<file path="config.mk">
export PLATFORM = asap7
export DESIGN_NAME = waveform_readout_ctrl
export DESIGN_NICKNAME = d
export VERILOG_FILES = /design/src/rtl/waveform_readout_ctrl.sv
export SDC_FILE = /design/constraint.sdc
export NUM_CORES = 1
export LEC_CHECK = 0
export BUFFER_PORTS_ARGS = -buffer_cell BUFx2_ASAP7_75t_R
export CAP_MARGIN = 20
export CORE_ASPECT_RATIO = 0.7
export CORE_MARGIN = 1
export CORE_UTILIZATION = 40
export CORNER = BC
export CTS_CLUSTER_SIZE = 25
export DETAILED_ROUTE_END_ITERATION = 12
export GPL_TIMING_DRIVEN = 0
export PLACE_DENSITY_LB_ADDON = 0.1
export SLEW_MARGIN = 20
export SYNTH_ARGS = -nofsm -noshare
export SYNTH_HDL_FRONTEND = slang
export SYNTH_SLANG_ARGS = --single-unit
export TNS_END_PERCENT = 100
</file>
<file path="constraint.sdc">
# times in ps, capacitances in fF
create_clock -name clk -period 215 [get_ports clk]
set_input_delay 10.75 -clock clk [delete_from_list [all_inputs] [get_ports clk]]
set_output_delay 10.75 -clock clk [all_outputs]
set_load 1 [all_outputs]
</file>
<file path="src/rtl/waveform_readout_ctrl.sv">
// Waveform readout controller: arms on a threshold crossing or forced trigger, waits out the
// capture-buffer fill, then streams a header byte and the record (MSB byte first) to the UART.
module waveform_readout_ctrl #(
  parameter int unsigned DEPTH    = 64,
  parameter int unsigned DATA_W   = 14,
  parameter logic [7:0]  HDR_BYTE = 8'hA5,
  parameter int unsigned HOLDOFF  = 1024
) (
  input  logic                     clk,
  input  logic                     reset_n,
  input  logic [DATA_W-1:0]        signal,
  input  logic [DATA_W-1:0]        threshold,
  input  logic                     arm,
  input  logic                     continuous,
  input  logic                     force_trig,
  output logic                     trig_out,
  output logic [$clog2(DEPTH)-1:0] rd_index,
  input  logic [DATA_W-1:0]        rd_sample,
  output logic [7:0]               tx_data,
  output logic                     tx_valid,
  input  logic                     tx_ready,
  output logic                     busy,
  output logic                     frame_done
);

  localparam int unsigned IDX_W   = $clog2(DEPTH);
  localparam int unsigned CNT_MAX = (HOLDOFF > DEPTH) ? HOLDOFF : DEPTH;
  localparam int unsigned CNT_W   = $clog2(CNT_MAX + 1);

  typedef enum logic [2:0] {
    S_IDLE,
    S_ARMED,
    S_CAPTURE,
    S_SEND_HDR,
    S_SEND_HI,
    S_SEND_LO,
    S_HOLDOFF
  } state_t;

  state_t             state, state_nx;
  logic [CNT_W-1:0]   cnt, cnt_nx;
  logic [IDX_W-1:0]   idx_nx;
  logic [DATA_W-1:0]  prev;
  logic               done_nx;
  logic               crossing;

  assign crossing = (prev < threshold) && (signal >= threshold);

  // prev tracks the live sample whenever a trigger may follow, so ARMED always
  // compares against the sample from the cycle before.
  always_ff @(posedge clk or negedge reset_n) begin
    if (!reset_n) begin
      state      <= S_IDLE;
      cnt        <= '0;
      rd_index   <= '0;
      prev       <= '0;
      frame_done <= 1'b0;
    end else begin
      state      <= state_nx;
      cnt        <= cnt_nx;
      rd_index   <= idx_nx;
      frame_done <= done_nx;
      if (state == S_IDLE || state == S_ARMED || state == S_HOLDOFF)
        prev <= signal;
    end
  end

  always_comb begin
    state_nx = state;
    cnt_nx   = cnt;
    idx_nx   = rd_index;
    done_nx  = 1'b0;
    case (state)
      S_IDLE: begin
        cnt_nx = '0;
        if (arm) state_nx = S_ARMED;
      end
      S_ARMED: begin
        if (crossing || force_trig) begin
          state_nx = S_CAPTURE;
          cnt_nx   = '0;
        end
      end
      S_CAPTURE: begin
        if (cnt == CNT_W'(DEPTH)) begin
          state_nx = S_SEND_HDR;
          cnt_nx   = '0;
          idx_nx   = '0;
        end else begin
          cnt_nx = cnt + CNT_W'(1);
        end
      end
      S_SEND_HDR: if (tx_ready) state_nx = S_SEND_HI;
      S_SEND_HI:  if (tx_ready) state_nx = S_SEND_LO;
      S_SEND_LO: begin
        if (tx_ready) begin
          if (rd_index == IDX_W'(DEPTH - 1)) begin
            idx_nx   = '0;
            done_nx  = 1'b1;
            cnt_nx   = '0;
            state_nx = continuous ? S_HOLDOFF : S_IDLE;
          end else begin
            idx_nx   = rd_index + IDX_W'(1);
            state_nx = S_SEND_HI;
          end
        end
      end
      S_HOLDOFF: begin
        if (!continuous) begin
          state_nx = S_IDLE;
          cnt_nx   = '0;
        end else if (cnt == CNT_W'(HOLDOFF - 1)) begin
          state_nx = S_ARMED;
          cnt_nx   = '0;
        end else begin
          cnt_nx = cnt + CNT_W'(1);
        end
      end
      default: state_nx = S_IDLE;
    endcase
  end

  // Outputs decode straight from the state register; tx_data follows the
  // combinational buffer read, so it holds while rd_index holds.
  always_comb begin
    trig_out = (state == S_CAPTURE) && (cnt == '0);
    busy     = (state != S_IDLE);
    tx_valid = (state == S_SEND_HDR) || (state == S_SEND_HI) || (state == S_SEND_LO);
    tx_data  = '0;
    case (state)
      S_SEND_HDR: tx_data = HDR_BYTE;
      S_SEND_HI:  tx_data = 8'(rd_sample >> 8);
      S_SEND_LO:  tx_data = rd_sample[7:0];
      default:    tx_data = '0;
    endcase
  end

endmodule

</file>
==> results.md, run 1 <==
* Max-Cap Viols at 0
* H-tree level count at 2
* Worst slack, placed at -41.3 ps
* Max-Slew Margin vs Limit at 61.8%
* Min cycle time layout at 228 ps
* Most frequent cell after synthesis: INVx1
* Die ar. at 146 sq um
* Max frequency at 4390 MHz
* Top post-synthesis cells by area: DFFASRHQNx1 33%, AO21x1 8.4%, INVx1 4.5%
* Xor-xnor portion of the synthesized cell area at 4.37%
* Predominant post-synthesis flop cell: DFFASRHQNx1
* Simple-gate share of the synthesized area at 21.9%
* Clock buffer depth at 2
* Crit-path cells: OR4x1 -> OR4x2 -> NOR2x2 -> OAI21x1 -> AO221x1 -> BUFx6f -> NAND2x2 -> AND3x2
* Worst path required time at 243 ps
* Pin count of the biggest net entering global routing at 36
* Avg Inst Size Synth at 0.127 sq um
* Compound-Gate Fraction of Synth Area at 31.1%
* Tot Pwr at 1.63 mW
* CP max FO at 6
* Skew final at 2.42 ps
* Critical path's top delay family: simple AND/OR/NAND/NOR gates
* Area grow syn2layout at 32.1%
* Initial core utilization at 41.6%
* CP Capture Type: flop
* Antenna viol nets, final at 0
* Die Wd at 14.0 um
* Register clock-pin slew on the reported worst setup and hold paths at 16 ps
* # port buffers at 64
* CTS root buf: BUFx4
* Worst endpoint data arrival time at 256 ps
* Adder-cell share of the synthesized area at 1.62%
* #FFs+latches synth at 35
* Synth cell count leaders: 42 x INVx1, 39 x AO21x1, 35 x DFFASRHQNx1, 17 x AND2x2, 17 x NOR2x1
* Core area at 97.1 sq um
* Vias at 3516
* Period utilization at 106%
* Syn Inst Count at 317
* WL M2 at 370 um
* # clock sinks at 35
* Rows at 30
* Post-Synthesis Cell Area at 40.4 sq um
* Fin Hold WS at -1.91 ps
* DR WL M4 at 86 um
* Synth area leader: DFFASRHQNx1
* RSZ-0062 raised after global routing: yes
* Maximum VDD drop at 5250 uV
* Startpoint Class: flop
* Antenna Cells at 0
* Number of remaining DRC errors at 0
* Slew Limit Fails at 0
* Wirelength per Cell at 1.72 um
* GPL Wtd Cong at 0.565
* Hold Path Class: input pin to asynchronous set/reset pin
* Routed WL at 919 um
* P_leak at 30.6 nW
* Vias in the first global route at 3434
* I/O pin total at 66
* Largest family of logic cells by synthesized area: compound AO/OA/AOI/OAI gates
* GRT Overall Usage at 8.01%
* Non-filler cells, final at 533
* Async SR Flop Fraction at 100%
* Die H at 10.4 um
* Clock latency at the later pin of the worst-skew pair at 42 ps
* Crit-path slowest cell: DFFASRHQNx1
* Final setup TNS at -41.1 ps
* Detailed Route Iter0 Violations at 79
* Share of post-route cells with drive strength above 1 at 46.7%
* HPWL Detailed at 682 um
* CTS Buf Count at 5
* Pwr dens at 30600 mW/mm^2
* Failing checks: negative hold slack, negative setup slack
* Status: finished with violations
* Crit path largest cell delay at 52 ps
* Sequential element share of the synthesized area at 32.8%
* TritonCTS clock tree: done
* Yosys top cell area share at 32.8%
* Avg Vias per Cell at 6.60
* Final Hold Viols at 2
* Final worst slack at -12.7 ps
* Routed length on M3 at 415 um
* Nets@finish at 522
* Gr ovfl total at 0
* Final setup violation count at 4
* WS Path Type: flop to flop
* First-pass GRT wire length at 1520 um
* CP Buf/Inv Count at 1
* Slew @ Worst Pin at 122 ps
* Cell total after placement at 475
* Pre-antenna DRT Iters at 3
* YS warnings at 1
* Netlist cell types at 38
[stage by stage]
| step | util [%] | instance area (sq um) |
|---|---|---|
| 2_1_floorplan | - | 42.0 |
| 3_3_place_gp | 49.8 | 48.4 |
| 3_5_place_dp | 49.8 | 48.4 |
| 4_1_cts | 53.9 | 52.4 |
| 5_1_grt | 55.0 | 53.4 |
| 6_report | 55.0 | 53.4 |
[final timing paths]
| path | start | slack [ps] | depth (start not counted) | endpoint |
|---|---|---|---|---|
| setup / recovery | cnt[5] | -13 | 8 | state[1] |
| hold / removal | reset_n | -2 | 2 | prev[4] |
| setup reg to reg | cnt[5] | -13 | 8 | state[1] |
| hold reg to reg | prev[0] | 53 | 2 | prev[0] |
| max in group asynchronous | reset_n | 189 | 2 | prev[11] |
| min in group clk | tx_ready | 5 | 3 | rd_index[5] |
[layout by cell type (no fill, tap or decap), types with 3 or more instances in the layout]
cell type    instances
MAJx2                5
OR4x1                7
BUFx4                5
AOI21x1              6
AND4x1               4
AO221x1              3
NOR2x1              17
NAND2x1              8
AOI211x1             4
DFFASRHQNx1         35
OR2x2                9
AND3x1              12
XNOR2x2             11
OA22x2               4
OAI21x1             14
INVx1               41
OA211x2              8
OA21x2              15
TIEHIx1             35
OR3x1               12
AO32x1               3
AND2x2              17
BUFx3               28
AO22x1               6
BUFx6f               5
AO21x1              39
BUFx2               99
[per-layer routing]
layer / global-route usage (%) / vias up / part of all wire, %
M7: 0 / - / 0
M6: 0 / 0 / 0
M5: 2.72 / 0 / 5.0
M4: 2.79 / 53 / 9.4
M3: 14.7 / 218 / 45
M2: 19.2 / 1858 / 40
M1: - / 1387 / -
[sequential cells by signal, summed over array words and instances (netlist names)]
name and count:
frame_done 1, cnt 11, prev 14, rd_index 6
state 3
[where the power goes]
part	switching, mW	total (mW)	internal, mW
Clock	0.0804	0.142	0.0619
Combinational	0.515	1.08	0.566
Sequential	0.0776	0.409	0.332
Total	0.673	1.63	0.960
[cells by family (layout without fill, tap and decap cells)]
logic type,after synthesis,in the layout
AOI/OAI and AO/OA,111,111
xor gates and xnor gates,11,11
adders and majority gates,5,5
buffers and inverters,58,180
DFF,35,35
other,1,35
and+or+nand+nor,96,96
[repair_timing]
action                     CTS  global route
hold endpoints to repair    52             0
setup buffers               13            12
setup endpoints to repair   25            23
gates resized for setup      5            12
hold buffers                31             0
pin swaps                    6             9
[layout make-up]
type | instances | area [sq um]
Fill cell | 558 | 43.7
Multi-Input combinational cell | 223 | 23.9
Sequential cell | 35 | 13.3
Timing Repair Buffer | 119 | 9.10
Inverter | 42 | 1.87
Tap cell | 60 | 1.75
Tie cell | 35 | 1.53
Buffer | 13 | 1.34
Clock buffer | 6 | 0.583
Power figures use the tool's default switching activity.
==> run 2, diff against run 1 <==
--- a/config.mk
+++ b/config.mk
@@ -11,11 +11,11 @@
 export CORE_MARGIN = 1
 export CORE_UTILIZATION = 40
 export CORNER = BC
+export CTS_CLUSTER_DIAMETER = 30
 export CTS_CLUSTER_SIZE = 25
 export DETAILED_ROUTE_END_ITERATION = 12
 export GPL_TIMING_DRIVEN = 0
 export PLACE_DENSITY_LB_ADDON = 0.1
-export SLEW_MARGIN = 20
 export SYNTH_ARGS = -nofsm -noshare
 export SYNTH_HDL_FRONTEND = slang
 export SYNTH_SLANG_ARGS = --single-unit
==> constraint.sdc (replaced) <==
# times in ps, capacitances in fF
create_clock -name clk -period 230 [get_ports clk]
set_input_delay 11.5 -clock clk [delete_from_list [all_inputs] [get_ports clk]]
set_output_delay 11.5 -clock clk [all_outputs]
set_load 1 [all_outputs]
==> run 2 against run 1 <==
  * The run ends with negative hold slack unresolved
  * Non-clock buffer count fell by 10
  * Sequential power down 5.4%
  * Sequential share of layout area is 0.58 points higher
  * Power is 10% lower
  * Count of clock-buffer cells in the layout stayed put
  * Clock skew fell by 0.10 ps
  * Flip-flop and latch count stayed put
  * Critical path type unchanged
  * Largest cell class unchanged
  * Largest power group unchanged
  * Highest routed layer is now M6
==> results.md, run 2 (same netlist as run 1, synthesis figures left out) <==
* Core area at 97.1 sq um
* Wirelength per Cell at 1.72 um
* CP max FO at 6
* Routed WL at 902 um
* CTS root buf: BUFx4
* Slew Limit Fails at 0
* Crit-path cells: OR4x1 -> OR4x2 -> NOR2x2 -> OAI21x1 -> AO221x1 -> BUFx6f -> NAND2x2 -> AND3x2
* Final core utilization at 53.7%
* GRT Overall Usage at 7.83%
* Number of remaining DRC errors at 0
* Max-Cap Viols at 0
* Nets@finish at 512
* Clock buffer depth at 2
* I/O pin total at 66
* Max frequency at 4360 MHz
* HPWL Detailed at 669 um
* Max reg flops at 14
* Maximum VDD drop at 6240 uV
* Commonest non-fill, non-tap cells in the layout: 102 x BUFx2, 41 x INVx1, 39 x AO21x1
* Register clock-pin slew on the reported worst setup and hold paths at 15 ps
* # port buffers at 64
* Pin count of the biggest net entering global routing at 36
* First-pass GRT wire length at 1480 um
* Antenna Cells at 0
* Clock latency at the later pin of the worst-skew pair at 41 ps
* Critical path's top delay family: simple AND/OR/NAND/NOR gates
* Worst endpoint data arrival time at 258 ps
* Area grow syn2layout at 29.1%
* RSZ-0062 raised after global routing: yes
* Period utilization at 99.8%
* Die Wd at 14.0 um
* Die H at 10.4 um
* Status: finished with violations
* CP Buf/Inv Count at 1
* CP Capture Type: flop
* P_leak at 29.0 nW
* Die ar. at 146 sq um
* CTS Buf Count at 5
* Biggest register: prev
* Crit path largest cell delay at 55 ps
* Pre-antenna DRT Iters at 4
* Top Registers: prev x14, cnt x11, rd_index x6
* Max-Slew Margin vs Limit at 61.6%
* Slew @ Worst Pin at 123 ps
* Most common cell after layout, fill and taps aside: BUFx2
* Fin Hold WS at -1.78 ps
* GPL Wtd Cong at 0.540
* Pwr dens at 28100 mW/mm^2
* Gr ovfl total at 0
* Min cycle time layout at 230 ps
* H-tree level count at 2
* Final setup violation count at 0
* Initial core utilization at 41.6%
* Final Hold Viols at 9
* Vias at 3481
* Detailed Route Iter0 Violations at 56
* Worst path required time at 259 ps
* Antenna viol nets, final at 0
* WS Path Type: flop to flop
* Share of post-route cells with drive strength above 1 at 45.6%
* Rows at 30
* Startpoint Class: flop
* Tot Pwr at 1.47 mW
* Crit-path slowest cell: DFFASRHQNx1
* TritonCTS clock tree: done
* Hold Path Class: input pin to asynchronous set/reset pin
* Avg Vias per Cell at 6.66
* Failing checks: negative hold slack
* Skew final at 2.32 ps
* Vias in the first global route at 3304
* # clock sinks at 35
* FILL cells at 554
[run 2: cell types whose count changed in the layout (fill, tap and decap cells not counted)]
| cell | delta |
|---|---|
| INVx2 | +1 |
| AND4x2 | +1 |
| NAND2x2 | -1 |
| BUFx3 | -9 |
| NAND2x1 | +1 |
| AND4x1 | -1 |
| BUFx6f | -4 |
| INVx3 | -1 |
| BUFx2 | +3 |
[run 2: area by class of cell]
class	count	area, sq um	share of cell area [%]
Multi-Input combinational cell	223	23.9	45.8
Clock buffer	6	0.583	1.12
Buffer	12	1.04	1.98
Sequential cell	35	13.3	25.4
Inverter	42	1.85	3.55
Tap cell	60	1.75	3.35
Timing Repair Buffer	110	8.25	15.8
Tie cell	35	1.53	2.93
[run 2: through the flow]
stage	TNS (ps)	cells	area, sq um	setup slack, ps
after detailed placement	-87.6	475	48.3	-27.6
after floorplan	-40.0	351	41.9	-15.5
final	0	523	52.2	0.485
after global placement	-86.5	475	48.3	-27.4
after global routing	-3.57	523	52.2	-2.12
after CTS	-31.2	515	51.6	-12.4
[run 2: layer usage]
layer / track usage (%) / vias to the layer above / routed length [um]
M1: - / 1367 / -
M2: 18.5 / 1861 / 376
M3: 14.3 / 193 / 403
M4: 2.73 / 58 / 67
M5: 3.09 / 2 / 52
M6: 0 / 0 / 2
M7: 0 / - / 0
[run 2: timing repair]
item | CTS | global route
pin swaps | 4 | 6
gates cloned | 0 | 0
setup buffers | 5 | 11
hold buffers | 30 | 0
hold endpoints to repair | 52 | 0
endpoints found under the setup margin | 6 | 4
gates resized for setup | 4 | 5
[run 2: path summary, 6_finish.rpt]
path                           from          to  slack [ps]  cells after the start
setup / recovery             cnt[6]    state[1]         0.5                      8
hold / removal              reset_n     prev[1]          -2                      2
setup reg to reg             cnt[6]    state[1]         0.5                      8
hold reg to reg             prev[0]     prev[0]          54                      2
max in group asynchronous   reset_n      cnt[0]         203                      2
min in group clk           tx_ready  frame_done           2                      3
[run 2: worst register-to-register path, stage delays in order (launching register included)]
cell	delay (ps)
DFFASRHQNx1	55
OR4x1	35
OR4x2	38
NOR2x2	10
OAI21x1	10
AO221x1	26
BUFx6f	16
NAND2x2	8
AND3x2	21
[run 2: where the power goes]
| part | leakage (nW) | internal, mW | switching [mW] |
|---|---|---|---|
| clock network | 0.424 | 0.0578 | 0.0735 |
| logic | 24.8 | 0.486 | 0.463 |
| registers | 3.81 | 0.310 | 0.0772 |
| total | 29.0 | 0.854 | 0.614 |
==> run 3, diff against run 2 <==
==> constraint.sdc (replaced) <==
# times in ps, capacitances in fF
create_clock -name clk -period 245 [get_ports clk]
set_input_delay 12.25 -clock clk [delete_from_list [all_inputs] [get_ports clk]]
set_output_delay 12.25 -clock clk [all_outputs]
set_load 1 [all_outputs]
==> run 3 against run 2 <==
  * The run still ends with negative hold slack unresolved
  * Register-to-register slack hardly changed
  * Die area stayed put
  * Sequential power shrank 6.7%
  * Via count up 0.98%
  * Utilization is 0.54 points higher
  * Flip-flop and latch count stayed put
  * Routed wire length is 2.4% lower
  * Count of clock-buffer cells in the layout increased by 2
  * Worst hold slack got worse by 1.2 ps
  * Sequential share of layout area fell by 0.25 points
==> results.md, run 3 (same netlist as run 1, synthesis figures left out) <==
* Status: finished with violations
* Failing checks: negative hold slack
* I/O pin total at 66
* Worst path required time at 273 ps
* Die ar. at 146 sq um
* Final setup violation count at 0
* Initial core utilization at 41.6%
* Worst slack, placed at -11.3 ps
* Number of remaining DRC errors at 0
* Gr ovfl total at 0
* Routed WL at 880 um
* Register clock-pin slew on the reported worst setup and hold paths at 16 ps
* Area grow syn2layout at 30.4%
* Crit-path cells: BUFx6f -> OR4x1 -> BUFx6f -> OR4x2 -> NOR2x2 -> OAI21x1 -> AO221x1 -> BUFx6f -> NAND2x1 -> AND3x2
* Die H at 10.4 um
* Pwr dens at 27200 mW/mm^2
* Rows at 30
* Vias in the first global route at 3259
* Nets@finish at 514
* Final instance area at 52.7 sq um
* CTS root buf: BUFx4
* CP Capture Type: flop
* Area of the multi-input gates at 23.8 sq um
* Period utilization at 99.5%
* CP Buf/Inv Count at 3
* First-pass GRT wire length at 1470 um
* Fin Hold WS at -3.00 ps
* H-tree level count at 2
* Final Hold Viols at 2
* Skew final at 2.33 ps
* Maximum VDD drop at 5030 uV
* Pin count of the biggest net entering global routing at 36
* Biggest register: prev
* Max frequency at 4100 MHz
* Critical path's top delay family: simple AND/OR/NAND/NOR gates
* GRT Overall Usage at 7.65%
* Avg Vias per Cell at 6.67
* Crit-path slowest cell: DFFASRHQNx1
* Max-Cap Viols at 0
* # port buffers at 64
* Tot Pwr at 1.43 mW
* FILL cells at 553
* Final core utilization at 54.3%
* Clock buffer depth at 2
* Die Wd at 14.0 um
* Max-Slew Margin vs Limit at 60.2%
* Startpoint Class: flop
* CP max FO at 6
* Vias at 3515
* Max reg flops at 14
* Pre-antenna DRT Iters at 3
* FF/Latch Area at 13.3 sq um
* P_leak at 29.3 nW
* RSZ-0062 raised after global routing: yes
* Min cycle time layout at 244 ps
* HPWL Detailed at 669 um
* Slew Limit Fails at 0
* CTS Buf Count at 5
* Slew @ Worst Pin at 127 ps
* Worst endpoint data arrival time at 272 ps
* Share of post-route cells with drive strength above 1 at 45.4%
* TritonCTS clock tree: done
* WS Path Type: flop to flop
* Post-Place Cell Area at 48.3 sq um
* Commonest non-fill, non-tap cells in the layout: 106 x BUFx2, 41 x INVx1, 39 x AO21x1
* Top Registers: prev x14, cnt x11, rd_index x6
* Clock latency at the later pin of the worst-skew pair at 41 ps
* # clock sinks at 35
* Wirelength per Cell at 1.67 um
* GPL Wtd Cong at 0.549
* Core area at 97.1 sq um
* Worst path most repeated cell: BUFx6f
* Final worst slack at 1.31 ps
* Antenna Cells at 0
* Most common cell after layout, fill and taps aside: BUFx2
* Crit path largest cell delay at 43 ps
* Detailed Route Iter0 Violations at 74
* Hold Path Class: input pin to asynchronous set/reset pin
* Antenna viol nets, final at 0
[run 3: changes by cell type in the layout (fill, tap and decap cells not counted)]
cell / delta
BUFx2: +4
BUFx4f: -1
AND3x1: +1
AND3x2: -1
BUFx3: -4
BUFx8: +2
AND4x1: +1
NAND2x1: +1
AND4x2: -1
BUFx6f: +3
NAND2x2: -1
[run 3: worst paths after layout]
kind	endpoint	slack (ps)	startpoint	cells after the start
worst max-delay path	state[1]	1	cnt[1]	10
worst min-delay path	prev[4]	-3	reset_n	2
worst max register to register	state[1]	1	cnt[1]	10
worst min register to register	cnt[5]	50	cnt[5]	1
max in group asynchronous	cnt[3]	217	reset_n	2
min in group clk	frame_done	3	tx_ready	3
[run 3: final cells by class]
type | count | share of cell area [%]
tie cells | 35 | 2.91
well taps | 60 | 3.32
clock buffers | 8 | 1.77
inverters | 42 | 3.51
flip-flops and latches | 35 | 25.2
plain buffers | 16 | 2.79
repair buffers | 108 | 15.3
multi-input cells | 223 | 45.2
[run 3: power breakdown]
part	leakage (nW)	switching [mW]	internal [mW]	total [mW]
Sequential	3.81	0.0700	0.291	0.361
Combinational	24.7	0.438	0.470	0.908
Clock	0.728	0.0718	0.0905	0.162
[run 3: per-stage QoR]
| step | setup TNS, ps | hold slack [ps] | instances |
|---|---|---|---|
| 2_1_floorplan | -0.655 | -4.65 | 351 |
| 3_3_place_gp | -28.6 | 28.4 | 475 |
| 3_5_place_dp | -26.7 | 28.8 | 475 |
| 4_1_cts | -1.76 | 1.72 | 515 |
| 5_1_grt | -3.95 | 0.109 | 527 |
| 6_report | 0 | -3.00 | 527 |
[run 3: routing by layer]
metal  GRT usage, %  part of all wire, %  vias to the layer above  wire [um]
M1                -                    -                     1373          -
M2             19.1                   43                     1891        375
M3             13.0                   43                      202        378
M4             3.03                  9.2                       49         81
M5             2.72                  5.0                        0         44
M6                0                    0                        0          0
M7                0                    0                        -          0
[run 3: repair_timing]
item,4_1_cts,5_1_grt
hold buffers,30,0
hold endpoints to repair,52,0
gates resized for setup,1,1
setup buffers,2,12
cloned,0,0
pin swaps,2,2
endpoints found under the setup margin,4,5
